File: config.mk
export PLATFORM = ihp-sg13g2
export DESIGN_NAME = mem_access_stage
export DESIGN_NICKNAME = d
export VERILOG_FILES = /design/src/rtl/mem_stage_pkg.sv /design/src/rtl/mem_load_align.sv /design/src/rtl/mem_access_stage.sv
export SDC_FILE = /design/constraint.sdc
export NUM_CORES = 1
export LEC_CHECK = 0
export BUFFER_PORTS_ARGS = -buffer_cell sg13g2_buf_2
export CAP_MARGIN = 40
export CORE_ASPECT_RATIO = 2
export CORE_MARGIN = 20
export CORE_UTILIZATION = 45
export CTS_CLUSTER_SIZE = 5
export DETAILED_ROUTE_END_ITERATION = 10
export PLACE_DENSITY = 0.69
export SYNTH_ARGS = -nofsm -noshare
export SYNTH_HDL_FRONTEND = slang
export SYNTH_SLANG_ARGS = --single-unit
File: constraint.sdc
create_clock -name Clk -period 1.59 [get_ports Clk]
set_input_delay 0.159 -clock Clk [delete_from_list [all_inputs] [get_ports Clk]]
set_output_delay 0.159 -clock Clk [all_outputs]
set_load 0.005 [all_outputs]
File: src/rtl/mem_stage_pkg.sv
// Shared encodings for the MEM pipeline stage: access sizes, FSM states,
// default writeback-control width and the alignment check.
package mem_stage_pkg;

  localparam int WBCTRL_W_DEFAULT = 6;

  localparam logic [1:0] SZ_WORD = 2'b00;
  localparam logic [1:0] SZ_HALF = 2'b01;
  localparam logic [1:0] SZ_BYTE = 2'b10;

  typedef enum logic {
    ST_IDLE   = 1'b0,
    ST_ACCESS = 1'b1
  } state_e;

  // Illegal size 2'b11 is handled as a word access.
  function automatic logic is_misaligned(input logic [1:0] size, input logic [1:0] addr_lo);
    case (size)
      SZ_BYTE: return 1'b0;
      SZ_HALF: return addr_lo[0];
      default: return (addr_lo != 2'b00);
    endcase
  endfunction

endpackage

File: src/rtl/mem_load_align.sv
// Load-data alignment: picks the addressed byte/half lane out of the memory
// word and sign- or zero-extends it to 32 bits.
module mem_load_align
  import mem_stage_pkg::*;
(
  input  logic [31:0] rdata,
  input  logic [1:0]  addr_lo,
  input  logic [1:0]  size,
  input  logic        is_unsigned,
  output logic [31:0] data
);

  logic [7:0]  byte_s;
  logic [15:0] half_s;

  // Lane select followed by extension according to the access size
  always_comb begin
    byte_s = 8'h00;
    half_s = 16'h0000;
    data   = rdata;
    case (addr_lo)
      2'b00:   byte_s = rdata[7:0];
      2'b01:   byte_s = rdata[15:8];
      2'b10:   byte_s = rdata[23:16];
      2'b11:   byte_s = rdata[31:24];
      default: byte_s = rdata[7:0];
    endcase
    if (addr_lo[1]) begin
      half_s = rdata[31:16];
    end else begin
      half_s = rdata[15:0];
    end
    case (size)
      SZ_BYTE: data = {{24{byte_s[7] & ~is_unsigned}}, byte_s};
      SZ_HALF: data = {{16{half_s[15] & ~is_unsigned}}, half_s};
      default: data = rdata;
    endcase
  end

endmodule

File: src/rtl/mem_access_stage.sv
// MEM stage: issues lane-masked loads/stores over a req/ack data-memory port,
// stalls upstream while outstanding, and registers results into MEM/WB.
// Optional build macro MEM_MISALIGN_TRAP_EN turns misaligned accesses into traps.
module mem_access_stage
  import mem_stage_pkg::*;
#(
  parameter int WBCTRL_W = WBCTRL_W_DEFAULT
) (
  input  logic                Clk,
  input  logic                Rst,
  input  logic                ex_valid,
  input  logic [31:0]         ex_alu_result,
  input  logic [31:0]         ex_store_data,
  input  logic                ex_mem_read,
  input  logic                ex_mem_write,
  input  logic [1:0]          ex_size,
  input  logic                ex_load_unsigned,
  input  logic [4:0]          ex_dest,
  input  logic [WBCTRL_W-1:0] ex_wb_ctrl,
  output logic                stall_o,
  output logic                dmem_req,
  output logic                dmem_we,
  output logic [31:0]         dmem_addr,
  output logic [3:0]          dmem_be,
  output logic [31:0]         dmem_wdata,
  input  logic [31:0]         dmem_rdata,
  input  logic                dmem_ack,
  output logic                wb_valid,
  output logic [31:0]         wb_data,
  output logic [4:0]          wb_dest,
  output logic [WBCTRL_W-1:0] wb_wb_ctrl,
  output logic                wb_misalign
);

  state_e              state_r, state_nxt_s;
  logic                mem_op_s, misalign_s;
  logic [3:0]          be_s;
  logic [31:0]         wdata_s, load_data_s;
  logic [31:0]         hold_addr_r;
  logic [1:0]          hold_size_r;
  logic                hold_unsigned_r, hold_is_load_r;
  logic [4:0]          hold_dest_r;
  logic [WBCTRL_W-1:0] hold_ctrl_r;
  logic                dmem_we_r;
  logic [31:0]         dmem_addr_r, dmem_wdata_r;
  logic [3:0]          dmem_be_r;
  logic                wb_valid_r, wb_misalign_r;
  logic [31:0]         wb_data_r;
  logic [4:0]          wb_dest_r;
  logic [WBCTRL_W-1:0] wb_ctrl_r;

  assign mem_op_s = ex_valid & (ex_mem_read | ex_mem_write);

`ifdef MEM_MISALIGN_TRAP_EN
  assign misalign_s = is_misaligned(ex_size, ex_alu_result[1:0]);
`else
  assign misalign_s = 1'b0;
`endif

  // Store lane replication and byte-enable generation for the incoming op
  always_comb begin
    be_s    = 4'b1111;
    wdata_s = ex_store_data;
    case (ex_size)
      SZ_HALF: begin
        be_s    = ex_alu_result[1] ? 4'b1100 : 4'b0011;
        wdata_s = {2{ex_store_data[15:0]}};
      end
      SZ_BYTE: begin
        be_s    = 4'b0001 << ex_alu_result[1:0];
        wdata_s = {4{ex_store_data[7:0]}};
      end
      default: begin
        be_s    = 4'b1111;
        wdata_s = ex_store_data;
      end
    endcase
  end

  mem_load_align u_load_align (
    .rdata       (dmem_rdata),
    .addr_lo     (hold_addr_r[1:0]),
    .size        (hold_size_r),
    .is_unsigned (hold_unsigned_r),
    .data        (load_data_s)
  );

  // Next-state logic
  always_comb begin
    state_nxt_s = state_r;
    case (state_r)
      ST_IDLE: begin
        if (mem_op_s && !misalign_s) begin
          state_nxt_s = ST_ACCESS;
        end else begin
          state_nxt_s = ST_IDLE;
        end
      end
      ST_ACCESS: begin
        if (dmem_ack) begin
          state_nxt_s = ST_IDLE;
        end else begin
          state_nxt_s = ST_ACCESS;
        end
      end
      default: state_nxt_s = ST_IDLE;
    endcase
  end

  // State register
  always_ff @(posedge Clk) begin
    if (!Rst) begin
      state_r <= ST_IDLE;
    end else begin
      state_r <= state_nxt_s;
    end
  end

  // Hold registers and memory-port registers; port fields stay stable until ack
  always_ff @(posedge Clk) begin
    if (!Rst) begin
      hold_addr_r     <= 32'h0000_0000;
      hold_size_r     <= 2'b00;
      hold_unsigned_r <= 1'b0;
      hold_is_load_r  <= 1'b0;
      hold_dest_r     <= 5'd0;
      hold_ctrl_r     <= '0;
      dmem_we_r       <= 1'b0;
      dmem_addr_r     <= 32'h0000_0000;
      dmem_be_r       <= 4'b0000;
      dmem_wdata_r    <= 32'h0000_0000;
    end else if (state_r == ST_IDLE && mem_op_s && !misalign_s) begin
      hold_addr_r     <= ex_alu_result;
      hold_size_r     <= ex_size;
      hold_unsigned_r <= ex_load_unsigned;
      hold_is_load_r  <= ex_mem_read & ~ex_mem_write;
      hold_dest_r     <= ex_dest;
      hold_ctrl_r     <= ex_wb_ctrl;
      dmem_we_r       <= ex_mem_write;
      dmem_addr_r     <= {ex_alu_result[31:2], 2'b00};
      dmem_be_r       <= be_s;
      dmem_wdata_r    <= wdata_s;
    end else if (state_r == ST_ACCESS && dmem_ack) begin
      dmem_we_r       <= 1'b0;
      dmem_addr_r     <= 32'h0000_0000;
      dmem_be_r       <= 4'b0000;
      dmem_wdata_r    <= 32'h0000_0000;
    end else begin
      dmem_we_r       <= dmem_we_r;
      dmem_addr_r     <= dmem_addr_r;
      dmem_be_r       <= dmem_be_r;
      dmem_wdata_r    <= dmem_wdata_r;
    end
  end

  // MEM/WB register; payload fields only change when a valid result is loaded
  always_ff @(posedge Clk) begin
    if (!Rst) begin
      wb_valid_r    <= 1'b0;
      wb_data_r     <= 32'h0000_0000;
      wb_dest_r     <= 5'd0;
      wb_ctrl_r     <= '0;
      wb_misalign_r <= 1'b0;
    end else begin
      case (state_r)
        ST_IDLE: begin
          if (mem_op_s && misalign_s) begin
            wb_valid_r    <= 1'b1;
            wb_data_r     <= 32'h0000_0000;
            wb_dest_r     <= ex_dest;
            wb_ctrl_r     <= ex_wb_ctrl;
            wb_misalign_r <= 1'b1;
          end else if (ex_valid && !mem_op_s) begin
            wb_valid_r    <= 1'b1;
            wb_data_r     <= ex_alu_result;
            wb_dest_r     <= ex_dest;
            wb_ctrl_r     <= ex_wb_ctrl;
            wb_misalign_r <= 1'b0;
          end else begin
            wb_valid_r    <= 1'b0;
          end
        end
        ST_ACCESS: begin
          if (dmem_ack) begin
            wb_valid_r    <= 1'b1;
            wb_data_r     <= hold_is_load_r ? load_data_s : hold_addr_r;
            wb_dest_r     <= hold_dest_r;
            wb_ctrl_r     <= hold_ctrl_r;
            wb_misalign_r <= 1'b0;
          end else begin
            wb_valid_r    <= 1'b0;
          end
        end
        default: wb_valid_r <= 1'b0;
      endcase
    end
  end

  assign stall_o     = (state_r == ST_ACCESS);
  assign dmem_req    = (state_r == ST_ACCESS);
  assign dmem_we     = dmem_we_r;
  assign dmem_addr   = dmem_addr_r;
  assign dmem_be     = dmem_be_r;
  assign dmem_wdata  = dmem_wdata_r;
  assign wb_valid    = wb_valid_r;
  assign wb_data     = wb_data_r;
  assign wb_dest     = wb_dest_r;
  assign wb_wb_ctrl  = wb_ctrl_r;
  assign wb_misalign = wb_misalign_r;

endmodule

---- Word-level counts from Yosys, hierarchy flattened ----
Index checks and enable logic that the tools add are counted.
storage, ports and cells
  output and inout bits ................... 116
  flip-flop bits (word level) ............. 160
  bits of input ports ..................... 116
  logic and storage cells ................. 74
cells by class
  eq/ne operators ......................... 9
  mux-type cells .......................... 33
  shift operators ......................... 1
  bitwise operators ....................... 8
  reductions and logical operators ........ 7
operator list
  kind                   count
  $mux W32               7
  $pmux W32 S2           3
  $pmux W8 S4            1
  $mux W16               1
  $mux W4                3
  $mux W6                2
  $pmux W6 S2            1
  $mux W5                2
  $pmux W5 S2            1
  $eq A2 B2 Y1 const B   4
  $mux W1                8
  $pmux W4 S2            1
  $eq A2 B1 Y1 const B   3
  $pmux W1 S2            3
  $and A1 B1 Y1          4
  $shl A1 B2 Y4 const A  1
  $logic_and A1 B1 Y1    3
  $not A1 Y1             3
  $logic_not A2 Y1       1
  $ne A2 B1 Y1 const B   1
  $ne A2 B2 Y1 const B   1
  $reduce_and A2 Y1      1
  $reduce_bool A2 Y1     1
  $logic_not A1 Y1       1
  $or A1 B1 Y1           1

---- Longest topological paths before layout ----
Gate-level depths: netlist of run 1.
  depth in word-level cells ............... 7
  depth in mapped cells ................... 10
  mapped depth without buffers ............ 5

---- By module ----
Synthesis of run 1 repeated with hierarchy kept, for this count alone.
second synthesis, totals
  cells, all modules ...................... 938
  area total of the unflattened synthesis .. 15408.7 um^2
by module, submodules not included
  module            seq. area each (um^2)  area an instance (um^2)  times used  cells an instance
  mem_access_stage  7789.2                 13928.2                  1           789
  mem_load_align    0.0                    1480.5                   1           149

---- Worst setup path before layout of run 1 ----
Ideal clock, no wire load.
  path type ............................... reg-to-reg
  from .................................... reg hold_size_r[1]
  to ...................................... reg wb_data_r[20], in the netlist wb_data[20]
  setup time .............................. 138 ps
  required time ........................... 1452 ps
  path slack .............................. 468 ps
  buffers on the path ..................... 3
  data arrival time ....................... 984 ps
  period minus slack after synthesis ...... 1122 ps
  cell stages (with the launch flop) ...... 9
  path through ............................ dfrbpq_1 buf_16 nor2b_2 and3_1 o21ai_1 and3_2 buf_8 buf_16 a221oi_1
between the ends
  longest elaborated chain between the ends .. 5
  elaborated cells on any way between the ends .. 6
  classes of those cells .................. eq/ne: 2; mux: 4
ends and longest elaborated chain
  item                                          line                     RTL
  start, declared                               mem_access_stage.sv:40   logic [1:0] hold_size_r;
  start signal, assigned                        mem_access_stage.sv:134  hold_size_r <= ex_size;
  $eq A2 B1 Y1 or $eq A2 B2 Y1 (tied branches)  mem_load_align.sv:33     case (size)
  $pmux W32 S2 *                                mem_load_align.sv:33
  $mux W32 *                                    mem_access_stage.sv:186  wb_data_r <= hold_is_load_r ? load_data_s : hold_addr_r;
  $mux W32 *                                    mem_access_stage.sv:184  if (dmem_ack) begin
  $pmux W32 S2 *                                mem_access_stage.sv:165  case (state_r)
  end signal, assigned                          mem_access_stage.sv:175  wb_data_r <= ex_alu_result;
  end signal, assigned                          mem_access_stage.sv:186
  end, declared                                 mem_access_stage.sv:48   logic [31:0] wb_data_r;
Mark *: on every way between the ends. The rest lies on a longest branch, timed or not. The select of a mux whose other input is x is not followed.
A chain may end at the register's enable or synchronous reset.

---- Worst setup path after layout of run 1 ----
  from .................................... in ex_mem_write
  to ...................................... reg wb_data_r[24], in the netlist wb_data[24]
between the ends
  longest elaborated chain between the ends .. 6
ends and longest elaborated chain
  item                         line                     RTL
  start, declared              mem_access_stage.sv:15   input logic ex_mem_write,
  $or A1 B1 Y1                 mem_access_stage.sv:52   assign mem_op_s = ex_valid & (ex_mem_read | ex_mem_write);
  $and A1 B1 Y1                mem_access_stage.sv:52
  $logic_not A1 Y1             mem_access_stage.sv:173  end else if (ex_valid && !mem_op_s) begin
  $logic_and A1 B1 Y1          mem_access_stage.sv:173
  $ne A2 B1 Y1 (no line)       -
  $reduce_and A2 Y1 (no line)  -
No other way between the ends.

==> results of run 1 <==
layer usage:
layer | GRT usage, % | vias up | routed length, um
Metal5 | 0 | - | 3
Metal2 | 29.5 | 4001 | 23000
Metal4 | 0.315 | 2 | 2410
Metal3 | 15.3 | 325 | 17200
Metal1 | - | 4422 | -
cell families (layout without fill, tap and decap cells):
kind of cell	count (synthesis)	count (layout)	synth area share, %
AO/OA/AOI/OAI	252	252	17.5
multiplexers	30	30	3.51
flip-flops	159	159	50.2
buffers and inverters	110	481	6.75
AND/OR/NAND/NOR	412	412	22.0
other	2	162	0.0936
how the worst min path moves through the flow:
stage                                  from              end  slack (ns)  cells after the start
after floorplan                ex_mem_write   hold_is_load_r        0.25                      1
after global placement           dmem_be[3]       dmem_be[3]        0.28                      2
after detailed placement         dmem_be[3]       dmem_be[3]        0.28                      2
after CTS                 ex_alu_result[10]  hold_addr_r[10]     0.00003                      3
after global routing      ex_alu_result[10]  hold_addr_r[10]     0.00006                      3
final                     ex_alu_result[10]  hold_addr_r[10]        0.02                      3
cell usage in the layout, fill, tap and decap left out, types with 16 or more instances in the layout:
cell type               n
sg13g2_buf_1          128
sg13g2_buf_2          237
sg13g2_nand3_1         19
sg13g2_tiehi          159
sg13g2_buf_16          16
sg13g2_dfrbpq_1       159
sg13g2_nor3_1          36
sg13g2_nor2b_1         27
sg13g2_a22oi_1         45
sg13g2_or3_1           24
sg13g2_nand2_1        177
sg13g2_dlygate4sd3_1   47
sg13g2_o21ai_1         26
sg13g2_nand2b_1        26
sg13g2_nor2_1          72
sg13g2_mux2_1          30
sg13g2_buf_8           35
sg13g2_a221oi_1        60
sg13g2_a21oi_1        117
worst max-delay path, cell delays in order:
cell and delay (ns):
sg13g2_dlygate4sd3_1 0.36, sg13g2_buf_2 0.10, sg13g2_nor2_1 0.15, sg13g2_nand2_1 0.25, sg13g2_nand2_2 0.18, sg13g2_and3_2 0.27, sg13g2_buf_1 0.18, sg13g2_a221oi_1 0.12
registers in the layout, summed over array words and instances (netlist names):
signal	count
dmem_addr	30
dmem_be	4
dmem_req	1
dmem_wdata	32
dmem_we	1
hold_addr_r	32
hold_ctrl_r	6
hold_dest_r	5
hold_is_load_r	1
hold_size_r	2
hold_unsigned_r	1
wb_data	32
wb_dest	5
wb_valid	1
wb_wb_ctrl	6
cells in the mapped netlist (5+ instances only):
master           count  share of area, %
sg13g2_or3_1        24               2.0
sg13g2_nor2b_1      27               1.6
sg13g2_buf_2        39               2.3
sg13g2_or2_1         7              0.41
sg13g2_a22oi_1      45               3.1
sg13g2_o21ai_1      26               1.5
sg13g2_buf_4         6              0.56
sg13g2_nor2_1       72               3.4
sg13g2_buf_1        45               2.1
sg13g2_nand2_1     177               8.3
sg13g2_dfrbpq_1    159                50
sg13g2_nand2b_1     26               1.5
sg13g2_nand3_1      19               1.1
sg13g2_mux2_1       30               3.5
sg13g2_buf_8         5              0.76
sg13g2_a21oi_1     117               6.8
sg13g2_and2_1       11              0.64
sg13g2_a221oi_1     60               5.6
sg13g2_inv_1        13              0.46
sg13g2_nor3_1       36               2.1
power by group through the flow:
stage	Sequential (uW)	Combinational, uW	Clock (uW)
after floorplan	5830	623	0
after global placement	5850	1090	0
after detailed placement	5860	1100	0
after CTS	5820	1180	4400
after global routing	5830	1310	4580
final	5810	1180	4330
repair_timing:
item,in CTS,in global routing
endpoints found under the hold margin,65,0
endpoints found under the setup margin,0,8
setup buffers,0,1
hold buffers,47,0
final cells by class:
cell class              instances  area, um2  share of cell area, %
clock buffers                  49       1500                   7.11
multi-input cells             694       6660                   31.5
inverters                      13       70.8                  0.334
flip-flops and latches        159       7790                   36.8
repair buffers                418       3950                   18.7
clock inverters                 1       5.44                 0.0257
tie cells                     162       1180                   5.56
per-stage QoR:
step	setup slack [ns]	hold WS (ns)	util [%]
finish	0.0685	0.0206	62.8
global route	0.0338	0.0000594	62.8
CTS	0.0503	0.0000321	62.8
detailed placement	0.0172	0.283	56.0
global placement	0.0655	0.279	56.0
floorplan	0.468	0.245	-
==> results.txt, run 1 <==
placement-stage cell area: 18900 um2
pins over their fanout limit: 1
filler cell count in the final layout: 1805
Finished Layout Cells: 1496
clock transition at the registers of the reported paths: 0.03 ns
layout cell share with drive strength beyond 1: 20.1%
Worst Tran Pin Value: 0.553 ns
core footprint: 33700 um2
final design area excluding fillers: 21200 um2
combinational fraction of design power: 10.5%
Setup crit start: ex_mem_write
total count of hold-check failures in the final report: 0
Slew Viols, Final: 0
initial core utilization: 46.1%
CTS tree: done
total I/O pin count: 232
worst reg2reg endpoint: wb_data[24]
CP Capture Point: wb_data[24]
buffers added on ports: 228
number of register bits inferred by synthesis: 159
Clk Tree Root Cell: sg13g2_buf_8
Skew-Pair Late Insertion Delay: 0.37 ns
global-route wire length before repair: 62500 um
DP Wirelength: 34800 um
Worst R2R Setup Slack: 0.13 ns
Crit. End Element: register
critical setup path kind: in -> reg
source of the worst register-to-register timing path: dmem_req
CP max FO: 8
routability congestion estimate from global placement: 0.585
DRC violation total after the first TritonRoute iteration: 695
clock sink count: 159
post-synthesis cell type count: 32
relative area change from synthesis to final layout: 36.4%
post-layout power: 11300 uW
syn avg cell area: 16.1 um2
violated checks: fanout limit
Routed Wire Length: 42600 um
# DRC: 0
H-tree depth: 5
Psw: 2090 uW
maximum achievable frequency: 657 MHz
Sequential Power Share: 51.3%
kind of start point of the critical path: primary input
number of cell rows: 68
share of the cycle needed by the critical path after routing: 95.7%
sequential fraction of the synthesis area: 50.2%
worst clock skew: 0.00449 ns
pin count of the biggest net entering global routing: 17
sum of negative setup slack: 0 ns
total via count in the routed design: 8750
count of antenna-violating nets left after detailed routing: 0
worst-case vdd ir drop: 10700 uV
Crit path arrival time: 1.76 ns
switching power as a share of total power: 18.5%
worst min path class: in -> reg
die height: 303 um
synthesized cell area: 15500 um2
relative slew slack: 78.0%
number of global-route vias before repair: 8605
Final Net Count: 1613
1st-pass router iterations: 4
commonest register cell after synthesis: sg13g2_dfrbpq_1
required time worst endpoint: 1.82 ns
Final min period: 1.52 ns
number of buffers inserted during clock tree synthesis: 49
Ant. Diodes: 0
number of antenna violations at the first check in global routing: 0
Synth Warn #: 1
tap cells: 0
Setup-failing EPs final: 0
die boundary width: 171 um
average vias per placed instance: 5.85
RSZ-0062 raised after global routing: no
GRT Resource Usage Total: 10.9%
total leakage power: 0.910 uW
die area: 51800 um2
DR WL/cell: 28.5 um
Congestion Overflow GR: 0
internal power component: 9230 uW
total of max-cap violations: 0
run status: finished, violations left
Worst R2R Path Depth: 6
post-cts repair resize count: 0
post-placement cell count: 1398
number of instances in the synthesized netlist: 965
CTS max path bufs: 3
Power per Cell Area: 535 nW/um2
Clock Power Share: 38.2%
No activity file was read; power rests on OpenSTA's default activity.
==> run 2: changes to the inputs <==
- REMOVE_ABC_BUFFERS: default -> 1
==> results.txt, run 2 (synthesis gave the netlist of run 1 again) <==
total I/O pin count: 232
maximum achievable frequency: 711 MHz
post-cts repair resize count: 0
routing layer with the top usage in global route: Metal2
DRC violation total after the first TritonRoute iteration: 533
relative area change from synthesis to final layout: 37.4%
commonest cells after routing, fill and taps aside: 248 x sg13g2_buf_2, 177 x sg13g2_nand2_1, 159 x sg13g2_dfrbpq_1, 159 x sg13g2_tiehi, 117 x sg13g2_a21oi_1
GRT Resource Usage Total: 10.1%
post-layout power: 11300 uW
DR WL/cell: 26.2 um
final design area excluding fillers: 21300 um2
core footprint: 33700 um2
placement-stage cell area: 18900 um2
H-tree depth: 5
clock sink count: 159
global-route wire length before repair: 59500 um
Slew Viols, Final: 0
Setup-failing EPs final: 0
layout cell share with drive strength beyond 1: 20.8%
1st-pass router iterations: 5
total count of hold-check failures in the final report: 0
Power per Cell Area: 531 nW/um2
Ant. Diodes: 0
count of antenna-violating nets left after detailed routing: 0
number of antenna violations at the first check in global routing: 0
initial core utilization: 46.1%
worst min path class: in -> reg
CTS tree: done
Clk Tree Root Cell: sg13g2_buf_8
total of max-cap violations: 0
relative slew slack: 88.2%
number of buffers inserted during clock tree synthesis: 49
worst clock skew: 0.00777 ns
Setup Slack @ Placement: 0.212 ns
filler cell count in the final layout: 1789
Worst Tran Pin Value: 0.295 ns
RSZ-0062 raised after global routing: no
run status: finished, violations left
average vias per placed instance: 5.66
pin count of the biggest net entering global routing: 17
Congestion Overflow GR: 0
Skew-Pair Late Insertion Delay: 0.37 ns
final worst-path setup slack: 0.183 ns
worst-case vdd ir drop: 5050 uV
number of global-route vias before repair: 8538
Crit path arrival time: 1.63 ns
Metal2 track demand over resource in global routing: 26.2%
number of cell rows: 68
# DRC: 0
Crit. End Element: register
required time worst endpoint: 1.82 ns
die area: 51800 um2
share of the cycle needed by the critical path after routing: 88.5%
tap cells: 0
final core utilization: 63.3%
CTS max path bufs: 3
die boundary width: 171 um
die height: 303 um
most common cell after layout, fill and taps aside: sg13g2_buf_2
post-cts hold buffer count: 56
critical setup path kind: reg -> reg
routing usage on Metal3: 14.9%
clock transition at the registers of the reported paths: 0.03 ns
Final min period: 1.41 ns
Routed Wire Length: 39300 um
kind of start point of the critical path: register
Final Net Count: 1615
DP Wirelength: 31500 um
pins over their fanout limit: 1
Post CTS Setup Buffer Count: 0
total leakage power: 0.911 uW
GR Util Metal4: 0.468%
buffers added on ports: 228
violated checks: fanout limit
CP max FO: 8
routability congestion estimate from global placement: 0.556
total via count in the routed design: 8480
-- run 2: final timing paths --
path              slack, ns             end             start  cells after the start
setup / recovery       0.18     wb_data[14]    hold_addr_r[1]                      7
setup reg to reg       0.18     wb_data[14]    hold_addr_r[1]                      7
hold / removal         0.02  hold_addr_r[0]  ex_alu_result[0]                      3
hold reg to reg        0.29     wb_data[25]       wb_data[25]                      2
-- run 2: routing by layer --
metal   vias up  wire length, um
Metal2     3832            20800
Metal3      230            16500
Metal4        0             1960
Metal5        -                0
Metal1     4418                -
-- run 2: power breakdown --
part / switching, uW / internal (uW)
logic: 634 / 543
registers: 87.0 / 5730
clock network: 1350 / 2980
-- run 2: area by class of cell --
| class | instances | area (um2) | area share [%] |
|---|---|---|---|
| Clock buffer | 49 | 1500 | 7.06 |
| Clock inverter | 1 | 5.44 | 0.0255 |
| Inverter | 13 | 70.8 | 0.332 |
| Multi-Input combinational cell | 694 | 6660 | 31.3 |
| Sequential cell | 159 | 7790 | 36.5 |
| Tie cell | 162 | 1180 | 5.52 |
| Timing Repair Buffer | 420 | 4100 | 19.3 |
-- run 2: critical path: stages (launching register included) --
cell	delay (ns)
sg13g2_dfrbpq_1	0.25
sg13g2_buf_1	0.18
sg13g2_nand2_1	0.08
sg13g2_nand2_1	0.07
sg13g2_a21o_1	0.13
sg13g2_a221oi_1	0.18
sg13g2_buf_1	0.24
sg13g2_a221oi_1	0.13
-- run 2: per-stage QoR --
step / hold slack, ns / instances / TNS, ns
after floorplan: 0.244 / 1028 / -118.03
after global placement: 0.285 / 1391 / 0
after detailed placement: 0.289 / 1391 / 0
after CTS: 0.00126 / 1497 / 0
after global routing: 0.0162 / 1498 / 0
final: 0.0248 / 1498 / 0
==> run 3: changes to the inputs <==
- BUFFER_PORTS_ARGS: -buffer_cell sg13g2_buf_2 -> -buffer_cell sg13g2_buf_1
- GPL_ROUTABILITY_DRIVEN: default -> 0
- GPL_TIMING_DRIVEN: default -> 0
==> results.txt, run 3 (synthesis gave the netlist of run 1 again) <==
CP cell instances: buf_8 -> buf_8 -> buf_8 -> nor2b_2 -> nand2b_2 -> buf_1 -> buf_2 -> buf_2 -> a21oi_1 -> a22oi_1 -> nor2_1
largest incremental delay on the critical path: 0.19 ns
clock sink count: 159
total count of hold-check failures in the final report: 0
tap cells: 0
final core utilization: 62.7%
maximum achievable frequency: 658 MHz
initial core utilization: 46.1%
final design area excluding fillers: 21100 um2
Worst path most repeated cell: sg13g2_buf_8
required time worst endpoint: 1.84 ns
worst-case vdd ir drop: 23400 uV
Crit. End Element: register
GRT Resource Usage Total: 11.1%
buffers added on ports: 228
DR WL/cell: 28.8 um
Skew-Pair Late Insertion Delay: 0.38 ns
worst min path class: in -> reg
core footprint: 33700 um2
number of global-route vias before repair: 8748
layout cell share with drive strength beyond 1: 7.82%
CTS tree: done
Worst Tran Pin Value: 0.287 ns
number of buffers inserted during clock tree synthesis: 49
kind of start point of the critical path: register
Crit path arrival time: 1.77 ns
relative slew slack: 88.6%
number of antenna violations at the first check in global routing: 0
run status: finished, violations left
CP max FO: 8
Final min period: 1.52 ns
count of antenna-violating nets left after detailed routing: 0
violated checks: fanout limit
pins over their fanout limit: 1
Final Net Count: 1613
pin count of the biggest net entering global routing: 17
Clk Tree Root Cell: sg13g2_buf_8
Congestion Overflow GR: 0
die boundary width: 171 um
library cell contributing the largest single delay on the critical path: sg13g2_dfrbpq_2
clock transition at the registers of the reported paths: 0.03 ns
# DRC: 0
Ant. Diodes: 0
share of the cycle needed by the critical path after routing: 95.5%
most common cell after layout, fill and taps aside: sg13g2_buf_1
relative area change from synthesis to final layout: 36.2%
Setup-failing EPs final: 0
H-tree depth: 5
die height: 303 um
die area: 51800 um2
1st-pass router iterations: 5
total I/O pin count: 232
total of max-cap violations: 0
Slew Viols, Final: 0
commonest cells after routing, fill and taps aside: 320 x sg13g2_buf_1, 175 x sg13g2_nand2_1, 159 x sg13g2_tiehi
Routed Wire Length: 43000 um
CTS max path bufs: 3
global-route wire length before repair: 63800 um
number of cell rows: 68
DRC violation total after the first TritonRoute iteration: 567
critical setup path kind: reg -> reg
filler cell count in the final layout: 1763
total leakage power: 0.915 uW
Final Hold Slack: 0.0217 ns
placement-stage cell area: 18300 um2
DP Wirelength: 33500 um
Power per Cell Area: 537 nW/um2
average vias per placed instance: 5.82
worst clock skew: 0.00897 ns
total via count in the routed design: 8702
[run 3: cell types whose count changed in the layout (fill, tap and decap cells not counted), sizes merged]
| cell | before | now |
|---|---|---|
| buf | 412 | 422 |
| dlygate4sd3 | 57 | 45 |
[run 3: metrics by stage]
step	power (uW)	std cells	setup TNS [ns]	setup slack, ns
after floorplan	6380	1028	-118.03	-1.03
after global placement	6820	1256	-364.07	-2.91
after detailed placement	6880	1385	-90.07	-1.00
after CTS	11400	1485	-0.217	-0.0344
after global routing	11700	1496	-0.120	-0.0229
final	11400	1496	0	0.0711
[run 3: routing by layer]
metal	track usage (%)	wire length, um
Metal5	0	38
Metal2	28.1	22000
Metal4	0.341	1930
Metal3	16.9	19100
[run 3: final cells by class]
type                       count  area [um2]  share of cell area (%)
clock buffer                  49        1500                    7.12
inverter                      13        70.8                   0.335
timing repair buffer         418        3900                    18.5
multi-input combinational    694        6680                    31.6
sequential                   159        7790                    36.9
tie                          162        1180                    5.56
clock inverter                 1        5.44                  0.0258
[run 3: final timing paths]
path / from / to / slack [ns] / depth (start not counted)
max: dmem_req / dmem_be[1] / 0.07 / 11
min: ex_alu_result[12] / hold_addr_r[12] / 0.02 / 3
max reg2reg: dmem_req / dmem_be[1] / 0.07 / 11
min reg2reg: dmem_addr[18] / dmem_addr[18] / 0.29 / 2
[run 3: timing repair]
action	in CTS	in global routing
hold endpoints to repair	58	2
hold buffers	43	2
pin swaps	2	2
setup endpoints to repair	158	116
setup buffers	9	10
gates resized for setup	76	27
[run 3: where the power goes]
group	total, uW	internal, uW	switching (uW)
registers	5800	5730	76.6
logic	1220	530	692
clock network	4330	2980	1350
[run 3: critical path, delay by kind of cell (launching register included)]
| family | cells | cell delay, ns |
|---|---|---|
| flops | 1 | 0.19 |
| compound gates | 2 | 0.19 |
| simple gates | 3 | 0.29 |
| buf+inv | 6 | 0.71 |
